`config.mk`:
```
export PLATFORM = ihp-sg13g2
export DESIGN_NAME = ciphertext_packer
export DESIGN_NICKNAME = d
export VERILOG_FILES = /design/src/rtl/ciphertext_packer.sv
export SDC_FILE = /design/constraint.sdc
export NUM_CORES = 1
export LEC_CHECK = 0
export ABC_CLOCK_PERIOD_IN_PS = 1350
export BUFFER_PORTS_ARGS = -buffer_cell sg13g2_buf_4
export CORE_MARGIN = 30
export CORE_UTILIZATION = 54
export CTS_CLUSTER_SIZE = 4
export DETAILED_ROUTE_END_ITERATION = 8
export GPL_ROUTABILITY_DRIVEN = 0
export PLACE_DENSITY = 0.86
export SYNTH_ARGS = -nofsm -noshare
export SYNTH_HDL_FRONTEND = slang
export SYNTH_SLANG_ARGS = --single-unit
```
`constraint.sdc`:
```
create_clock -name clk -period 1.35 [get_ports clk]
set_input_delay 0.135 -clock clk [delete_from_list [all_inputs] [get_ports clk]]
set_output_delay 0.135 -clock clk [all_outputs]
set_load 0.1 [all_outputs]
```
`src/rtl/ciphertext_packer.sv`:
```
// Collects per-row encrypt results into an LWE ciphertext (a[0..n-1], b), folds m*DELTA into b,
// reduces every word mod q and streams the words out in index order.
module ciphertext_packer #(
  parameter int PLAINTEXT_MODULUS  = 64,
  parameter int PLAINTEXT_WIDTH    = 6,
  parameter int CIPHERTEXT_MODULUS = 1024,
  parameter int CIPHERTEXT_WIDTH   = 32,
  parameter int DIMENSION          = 3,
  parameter int DIM_WIDTH          = 2
) (
  input  logic                        clk,
  input  logic                        rst,
  input  logic                        start,
  input  logic [PLAINTEXT_WIDTH-1:0]  plaintext,
  input  logic                        in_valid,
  output logic                        in_ready,
  input  logic [DIM_WIDTH:0]          in_row,
  input  logic [CIPHERTEXT_WIDTH-1:0] in_data,
  output logic                        out_valid,
  input  logic                        out_ready,
  output logic [CIPHERTEXT_WIDTH-1:0] out_data,
  output logic [DIM_WIDTH:0]          out_index,
  output logic                        out_last,
  output logic                        done,
  output logic                        err
);

  localparam int QW     = $clog2(CIPHERTEXT_MODULUS);
  localparam int IDX_W  = DIM_WIDTH + 1;
  localparam int NWORDS = DIMENSION + 1;
  localparam logic [IDX_W-1:0] LAST_IDX = IDX_W'(DIMENSION);
  localparam logic [CIPHERTEXT_WIDTH:0] DELTA_W =
    (CIPHERTEXT_WIDTH+1)'(CIPHERTEXT_MODULUS / PLAINTEXT_MODULUS);

  typedef enum logic [1:0] {IDLE, COLLECT, DRAIN} state_t;

  state_t                     state, next_state;
  logic [PLAINTEXT_WIDTH-1:0] m_reg;
  logic [NWORDS-1:0]          mask;
  logic [QW-1:0]              word_buf [NWORDS];
  logic [IDX_W-1:0]           out_idx;
  logic                       err_reg;
  logic                       done_reg;

  logic                       start_fire;
  logic                       in_fire;
  logic                       row_ok;
  logic                       out_fire;
  logic                       last_fire;
  logic [NWORDS-1:0]          row_bit;
  logic [NWORDS-1:0]          mask_after;
  logic [CIPHERTEXT_WIDTH:0]  b_sum;
  logic [QW-1:0]              wr_word;
  logic                       unused_bits;

  // Row decode and word reduction; out-of-range rows decode to an empty row_bit.
  always_comb begin
    start_fire = (state == IDLE) && start;
    in_fire    = (state == COLLECT) && in_valid;
    row_ok     = (in_row <= LAST_IDX);
    row_bit    = '0;
    for (int i = 0; i < NWORDS; i++) begin
      if (in_row == IDX_W'(i)) row_bit[i] = 1'b1;
    end
    mask_after = mask | row_bit;
    b_sum      = {1'b0, in_data} + ((CIPHERTEXT_WIDTH+1)'(m_reg) * DELTA_W);
    wr_word    = (in_row == LAST_IDX) ? b_sum[QW-1:0] : in_data[QW-1:0];
    out_fire   = (state == DRAIN) && out_ready;
    last_fire  = out_fire && (out_idx == LAST_IDX);
  end

  assign unused_bits = ^b_sum[CIPHERTEXT_WIDTH:QW];

  always_ff @(posedge clk) begin
    if (rst) state <= IDLE;
    else     state <= next_state;
  end

  always_comb begin
    next_state = state;
    case (state)
      IDLE:    if (start) next_state = COLLECT;
      COLLECT: if (in_fire && row_ok && (mask_after == '1)) next_state = DRAIN;
      DRAIN:   if (last_fire) next_state = IDLE;
      default: next_state = IDLE;
    endcase
  end

  always_ff @(posedge clk) begin
    if (rst) begin
      m_reg    <= '0;
      mask     <= '0;
      out_idx  <= '0;
      err_reg  <= 1'b0;
      done_reg <= 1'b0;
    end else begin
      done_reg <= last_fire;
      if (start_fire) begin
        m_reg   <= plaintext;
        mask    <= '0;
        err_reg <= 1'b0;
      end
      if (in_fire) begin
        if (row_ok) mask    <= mask_after;
        else        err_reg <= 1'b1;
      end
      if (out_fire) out_idx <= last_fire ? '0 : out_idx + 1'b1;
    end
  end

  // Buffer contents are only meaningful once their mask bit is set, so no reset is needed.
  always_ff @(posedge clk) begin
    for (int i = 0; i < NWORDS; i++) begin
      if (in_fire && row_bit[i]) word_buf[i] <= wr_word;
    end
  end

  always_comb begin
    out_data = '0;
    if (state == DRAIN) begin
      for (int i = 0; i < NWORDS; i++) begin
        if (out_idx == IDX_W'(i)) out_data = CIPHERTEXT_WIDTH'(word_buf[i]);
      end
    end
  end

  assign in_ready  = (state == COLLECT);
  assign out_valid = (state == DRAIN);
  assign out_index = out_idx;
  assign out_last  = (state == DRAIN) && (out_idx == LAST_IDX);
  assign done      = done_reg;
  assign err       = err_reg;

endmodule

```
## Word level (Yosys, flattened, before mapping)

Memory sizes are Yosys's and may differ from the RTL's.
Cells that the tools add are included.

- Shift operators: 0
- Multiply operators: 0
- Eq/ne operators: 12
- Bitwise logic cells: 1
- Multiplexer cells: 38
- $lt $le $gt $ge: 1
- Add/sub/neg operators: 2
- Reductions and logical operators: 18
- Divide/modulo/power cells: 0

Operators with widths:

| cell | count |
|---|---|
| $mux W32 | 4 |
| $mux W10 | 5 |
| $reduce_or A10 Y1 | 3 |
| $mux W1 | 18 |
| $eq A3 B2 Y1 const B | 4 |
| $mux W2 | 6 |
| $mux W4 | 3 |
| $logic_and A1 B1 Y1 | 11 |
| $add A10 B10 Y10 | 1 |
| $eq A3 B1 Y1 const B | 2 |
| $logic_not A3 Y1 | 2 |
| $pmux W2 S3 | 1 |
| $eq A4 B4 Y1 const B | 1 |
| $ne A2 B1 Y1 const B | 2 |
| $or A4 B4 Y4 | 1 |
| $add A3 B1 Y3 const B | 1 |
| $le A3 B2 Y1 const B | 1 |
| $mux W3 | 1 |
| $reduce_and A3 Y1 | 1 |
| $eq A2 B1 Y1 const B | 1 |
| $eq A2 B2 Y1 const B | 1 |
| $logic_not A2 Y1 | 1 |
| $ne A2 B2 Y1 const B | 1 |

- Latch bits: 0
- Word-level logic and storage cells: 79
- Register bits after elaboration: 17
- Input bits: 46
- Memories: 1
- ROM bits: 0
- RAM bits: 40
- Output and inout bits: 40

Memories:

| name | depth | bits a word | read ports | clocked after memory_dff | wr ports | RTL line | source |
|---|---|---|---|---|---|---|---|
| word_buf | 4 | 10 | 4 | 0 | 1 | 40 | `logic [QW-1:0] word_buf [NWORDS];` |

## Longest topological paths before layout

Gate-level depths: netlist of the first run.

- Word-level depth: 9
- Gate-level depth with buffers: 7
- Depth with buffers taken out: 6

## Least setup slack after synthesis of the first run

Ideal clock, no wire load.

- Kind: register to output
- From: reg out_idx[1] (netlist: out_index[1])
- To: out out_last
- Data required time: 1.215 ns
- Path buffers: 2
- Stages on the path, launching flop included: 5
- Slack: -0.772 ns
- Data arrival time: 1.987 ns
- Path through: dfrbpq_1 > buf_1 > buf_2 > nand2_1 > nor3_1

- Longest elaborated chain between the ends: 2

RTL lines:

| element | RTL line | source |
|---|---|---|
| start: declaration | 41 | `logic [IDX_W-1:0] out_idx;` |
| start signal: assignment | 107 | `if (out_fire) out_idx <= last_fire ? '0 : out_idx + 1'b1;` |
| $eq A3 B2 Y1 | 130 | `assign out_last = (state == DRAIN) && (out_idx == LAST_IDX);` |
| $logic_and A1 B1 Y1 | 130 |  |
| end: declaration | 23 | `output logic out_last,` |

Every way passes these cells.

## Final worst setup path of the first run

- From: reg m_reg[1]
- To: mem word_buf[3][9] (netlist bit)

- Longest elaborated chain between the ends: 5

RTL lines:

| element | RTL line | source |
|---|---|---|
| start: declaration | 38 | `logic [PLAINTEXT_WIDTH-1:0] m_reg;` |
| start signal: assignment | 99 | `m_reg <= plaintext;` |
| $add A10 B10 Y10 * | 66 | `b_sum = {1'b0, in_data} + ((CIPHERTEXT_WIDTH+1)'(m_reg) * DELTA_W);` |
| $mux W10 * | 67 | `wr_word = (in_row == LAST_IDX) ? b_sum[QW-1:0] : in_data[QW-1:0];` |
| $mux W10 (no line) (2 in a row) | -- |  |
| $mux W10 (no line) * | -- |  |
| end: declaration | 40 |  |

Every way passes the cells marked *; elsewhere a longest branch is shown, timed or not.

==> impl_metrics.env, run 1 <==
export IMPL_status="complete, but fails checks"
export IMPL_violations="max-fanout violations"
export IMPL_synth_most_common_cell="dfrbpq_1"
export IMPL_cp_end_kind="flip-flop"
export IMPL_overflow=0
export IMPL_syn_area_mm2=0.00540
export IMPL_post_route_drc_count=0
export IMPL_port_buffers=41
export IMPL_fin_cells=439
export IMPL_grt_pass1_wl_mm=15.9
export IMPL_numCtsBuffers=17
export IMPL_drv_slew=0
export IMPL_p_comb_share_pct=11.2
export IMPL_wl_per_cell_um=25.0
export IMPL_r2r_slack_ns=0.05
export IMPL_yosys_area_top_type="dfrbpq_1"
export IMPL_via_per_inst=5.20
export IMPL_hold_viol_final=0
export IMPL_ys_ff_latch=57
export IMPL_layout_min_cycle_time_ns=1.30
export IMPL_htreeDepth=4
export IMPL_rsz0062_at_grt="true"
export IMPL_cp_top_family="compound AO/OA/AOI/OAI gates"
export IMPL_swShare_pct=19.3
export IMPL_cts_root_buf="buf_4"
export IMPL_ys_flop_type="dfrbpq_1"
export IMPL_setup_viol=0
export IMPL_min_path_type="in -> reg"
export IMPL_total_power_mw=4.80
export IMPL_leakagePower_nw=209
export IMPL_dr_total_vias=2283
export IMPL_dpl_cell_area_mm2=0.00650
export IMPL_clockBufferDepth=2
export IMPL_rows=26
export IMPL_startpoint_type="flip-flop"
export IMPL_ys_seq_area_share_pct=51.7
export IMPL_drt_iter0_markers=91
export IMPL_synthTopCellsByArea="dfrbpq_1, mux2_1, mux4_1"
export IMPL_drive_gt1_share_pct=18.2
export IMPL_cts_tree="done"
export IMPL_path_class="reg -> reg"
export IMPL_fin_crit_sh_pct=96.6
export IMPL_fin_area_mm2=0.00732
export IMPL_required_ns=1.56
export IMPL_crit_buf_inv=0
export IMPL_pin_count=86
export IMPL_syn_to_final_growth_pct=35.6
export IMPL_crit_slowest_cell="o21ai_1"
export IMPL_dp_hpwl_mm=8.15
export IMPL_seq_power_share_pct=57.4
export IMPL_routed_wl_mm=11.0
export IMPL_grt_usage_pct=5.74
export IMPL_die_y_um=160
export IMPL_drv_fanout=1
export IMPL_yosysWarnings=1
export IMPL_start_util_pct=55.3
export IMPL_cts_sinks=57
export IMPL_grt_antenna_before_repair=0
export IMPL_pwr_share_clk_pct=31.4
export IMPL_insertion_delay_ns=0.33
export IMPL_core_area_mm2=0.00977
export IMPL_first_global_vias=2353
export IMPL_setup_tns_ns=0
export IMPL_dr_pass1_iters=5
export IMPL_maxCapViolations=0
export IMPL_ir_drop_v=0.0115
export IMPL_antenna_left=0
export IMPL_clk_pin_slew_worst_paths_ns=0.03
export IMPL_fin_nets=472
export IMPL_syn_avg_cell_area_um2=19.3
export IMPL_synth_top_area_share_pct=51.7
export IMPL_path_cells="a22oi_1 -> o21ai_1 -> nand2_1 -> a221oi_1 -> a21o_1 -> nand3_1"
export IMPL_skew_ns=0.00365
export IMPL_worstPathArrival_ns=1.51
export IMPL_relSlewSlack_pct=89.7
export IMPL_p_int_mw=3.88
export IMPL_path_max_fanout=5
export IMPL_power_density_mw_per_mm2=656
export IMPL_max_stage_delay_ns=0.25
export IMPL_placed_cells=387
export IMPL_antenna_cells=0
export IMPL_fmax_mhz=767
export IMPL_grt_max_degree=17
export IMPL_yosysUniqueCellTypes=32
export IMPL_worstMarginPinSlew_ns=0.258
export IMPL_synth_commonest_cells="dfrbpq_1, mux2_1, nor2_1"
export IMPL_die_area_mm2=0.0256
export IMPL_switching_power_mw=0.926
export IMPL_largest_reg_flops=40
export IMPL_die_x_um=160
export IMPL_tap_cells=0
export IMPL_netlist_instances=279
logic make-up (layout without fill, tap and decap cells):
group,count (synthesis),in the layout,share of synthesized area (%)
simple gates,94,94,15.2
buf+inv,42,125,6.52
compound gates,32,32,5.85
flops,57,57,51.7
xor+xnor,12,12,3.23
other cells,2,79,0.269
mux,40,40,17.1
cell usage in the layout, fill, tap and decap left out, drive strengths merged:
cell	instances
and4	2
mux2	30
tielo	22
or2	1
dfrbpq	57
o21ai	3
nor3	7
nand3b	2
nand3	3
a221oi	2
nor4	5
xor2	4
a21oi	22
nor2	30
nor2b	4
inv	15
tiehi	57
buf	96
nand2	22
nand4	2
and2	14
dlygate4sd3	14
mux4	10
xnor2	8
nand2b	2
a22oi	2
a21o	3
final timing paths:
check,from,to,cells past startpoint
min,out_ready,done,3
min reg2reg,word_buf[3][4],word_buf[3][4],2
max reg2reg,m_reg[1],word_buf[3][9],6
max,m_reg[1],word_buf[3][9],6
worst min-delay path: cells and delay by family:
family | cells | cell delay [ns]
simple gates | 2 | 0.12
buf+inv | 1 | 0.06
power by group through the flow:
stage	sequential (mW)	clock [mW]	combinational, mW
6_report	2.75	1.51	0.538
5_1_grt	2.77	1.62	0.578
3_3_place_gp	2.76	0	0.480
3_5_place_dp	2.77	0	0.495
4_1_cts	2.75	1.53	0.520
2_1_floorplan	2.73	0	0.416
metrics by stage:
stage	hold slack (ns)	utilization (%)	worst slack, ns
after detailed placement	0.300	66.6	0.0791
after global routing	0.000996	75.0	-0.0587
after floorplan	0.240	-	-0.0737
final	0.0250	75.0	0.0460
after global placement	0.292	66.6	0.142
after CTS	0.00221	73.9	0.00876
cell type report:
cell class / instances / area [um^2]
Sequential cell: 57 / 2800
Fill cell: 415 / 2450
Multi-Input combinational cell: 178 / 2260
Timing Repair Buffer: 85 / 1160
Tie cell: 79 / 573
Clock buffer: 25 / 450
Inverter: 8 / 43.5
Clock inverter: 7 / 38.1
routing by layer:
layer | part of all wire [%] | up-vias | track usage (%) | wire [um]
Metal1 | - | 1233 | - | -
Metal2 | 54 | 1006 | 14.6 | 5970
Metal3 | 43 | 44 | 9.00 | 4670
Metal4 | 3.0 | 0 | 0 | 327
Metal5 | 0 | - | 0 | 0
timing repair:
action	CTS	global route
pin swaps	1	8
setup endpoints to repair	8	11
hold endpoints to repair	22	3
gates resized for setup	1	8
setup buffers	1	5
hold buffers	13	1
Power figures use the tool's default switching activity.
==> inputs of run 2 (changes only) <==
Settings changed: CTS_BUF_LIST set to sg13g2_buf_16, HOLD_SLACK_MARGIN set to 0.03, MAX_ROUTING_LAYER set to Metal4.
==> run 2 against run 1 <==
  * The flow still finishes with violations (max-fanout violations)
  * Count of clock-buffer cells in the layout fell by 8
  * Final cell count shrank 4.1%
  * Setup slack better by 0.052 ns
  * Global-route usage increased by 2.0 points
  * Non-clock buffer count down 18
  * Utilization up 0.65 points
  * Largest power group unchanged
==> impl_metrics.env, run 2 (synthesis results as in run 1) <==
export IMPL_relSlewSlack_pct=89.0
export IMPL_insertion_delay_ns=0.21
export IMPL_cts_hold_buf=0
export IMPL_dr_total_vias=2218
export IMPL_grt_pass1_wl_mm=15.6
export IMPL_holdPathStages=2
export IMPL_drv_slew=0
export IMPL_path_max_fanout=5
export IMPL_clk_pin_slew_worst_paths_ns=0.02
export IMPL_violations="max-fanout violations"
export IMPL_required_ns=1.44
export IMPL_cp_end_kind="flip-flop"
export IMPL_maxCapViolations=0
export IMPL_grt_max_degree=17
export IMPL_final_common_cell="tiehi"
export IMPL_routed_wl_mm=10.7
export IMPL_startpoint_type="flip-flop"
export IMPL_setup_viol=0
export IMPL_placed_cells=387
export IMPL_syn_to_final_growth_pct=36.8
export IMPL_numCtsBuffers=17
export IMPL_r2r_slack_ns=0.1
export IMPL_power_density_mw_per_mm2=784
export IMPL_largest_reg_flops=40
export IMPL_grt_usage_pct=7.78
export IMPL_dr_pass1_iters=4
export IMPL_pin_count=86
export IMPL_fin_crit_sh_pct=92.8
export IMPL_start_util_pct=55.3
export IMPL_min_path_type="in -> reg"
export IMPL_cts_sinks=57
export IMPL_die_x_um=160
export IMPL_wl_per_cell_um=25.4
export IMPL_via_per_inst=5.27
export IMPL_first_global_vias=2317
export IMPL_fin_cells=421
export IMPL_drive_gt1_share_pct=18.5
export IMPL_die_area_mm2=0.0256
export IMPL_dp_hpwl_mm=8.15
export IMPL_setup_tns_ns=0
export IMPL_layout_common_cells="tiehi, dfrbpq_1, buf_4"
export IMPL_overflow=0
export IMPL_clockBufferDepth=2
export IMPL_worstMarginPinSlew_ns=0.276
export IMPL_status="complete, but fails checks"
export IMPL_htreeDepth=4
export IMPL_layout_min_cycle_time_ns=1.25
export IMPL_leakagePower_nw=212
export IMPL_total_power_mw=5.79
export IMPL_cts_tree="done"
export IMPL_tap_cells=0
export IMPL_post_route_drc_count=0
export IMPL_die_y_um=160
export IMPL_worstPathArrival_ns=1.34
export IMPL_rows=26
export IMPL_core_area_mm2=0.00977
export IMPL_skew_ns=0.00312
export IMPL_fmax_mhz=798
export IMPL_fin_nets=454
export IMPL_antenna_cells=0
export IMPL_grt_antenna_before_repair=0
export IMPL_drv_fanout=1
export IMPL_hold_viol_final=0
export IMPL_drt_iter0_markers=107
export IMPL_path_class="reg -> reg"
export IMPL_cts_root_buf="buf_16"
export IMPL_r2r_cells=6
export IMPL_antenna_left=0
export IMPL_ir_drop_v=0.00525
export IMPL_port_buffers=41
-- run 2: cell count changes in the layout (fill, tap and decap cells not counted), sizes merged --
| cell | change |
|---|---|
| dlygate4sd3 | -14 |
| buf | -12 |
| inv | +8 |
-- run 2: final cells by class --
class	instances	area [um^2]
Sequential cell	57	2800
Fill cell	389	2380
Multi-Input combinational cell	178	2250
Timing Repair Buffer	67	860
Clock buffer	17	771
Tie cell	79	573
Clock inverter	15	81.6
Inverter	8	43.5
-- run 2: metrics by stage --
stage	util, %	hold slack (ns)	worst slack, ns	area (um^2)
global placement	66.6	0.292	0.142	6500
CTS	75.3	0.0756	0.0477	7350
finish	75.6	0.0812	0.0976	7380
global route	75.6	0.0763	-0.00459	7380
detailed placement	66.6	0.300	0.0791	6500
floorplan	-	0.240	-0.0737	6020
-- run 2: critical path: stages (launching register included) --
cell and delay, ns:
dfrbpq_2 0.21, a22oi_1 0.11, o21ai_1 0.26, nand2_1 0.13
a221oi_1 0.21, nand4_1 0.16, nand3_1 0.06
-- run 2: routing by layer --
| metal | routed length [um] | global-route usage (%) | share of wire, % |
|---|---|---|---|
| Metal2 | 5640 | 14.5 | 53 |
| Metal3 | 4580 | 8.63 | 43 |
| Metal4 | 481 | 0 | 4.5 |
| Metal5 | 0 | - | 0 |
-- run 2: worst paths after layout --
| path | from | to |
|---|---|---|
| setup / recovery | m_reg[1] | word_buf[3][9] |
| hold / removal | rst | state[1] |
| setup reg to reg | m_reg[1] | word_buf[3][9] |
| hold reg to reg | word_buf[1][5] | word_buf[1][5] |
-- run 2: report_power, final --
part           internal [mW]  switching (mW)
logic                  0.230           0.280
registers               2.65           0.101
clock network           1.85           0.679
total                   4.73            1.06
-- run 2: repair_timing --
action / in CTS / in global routing
setup buffers: 0 / 2
setup endpoints to repair: 0 / 9
resized for setup: 0 / 5
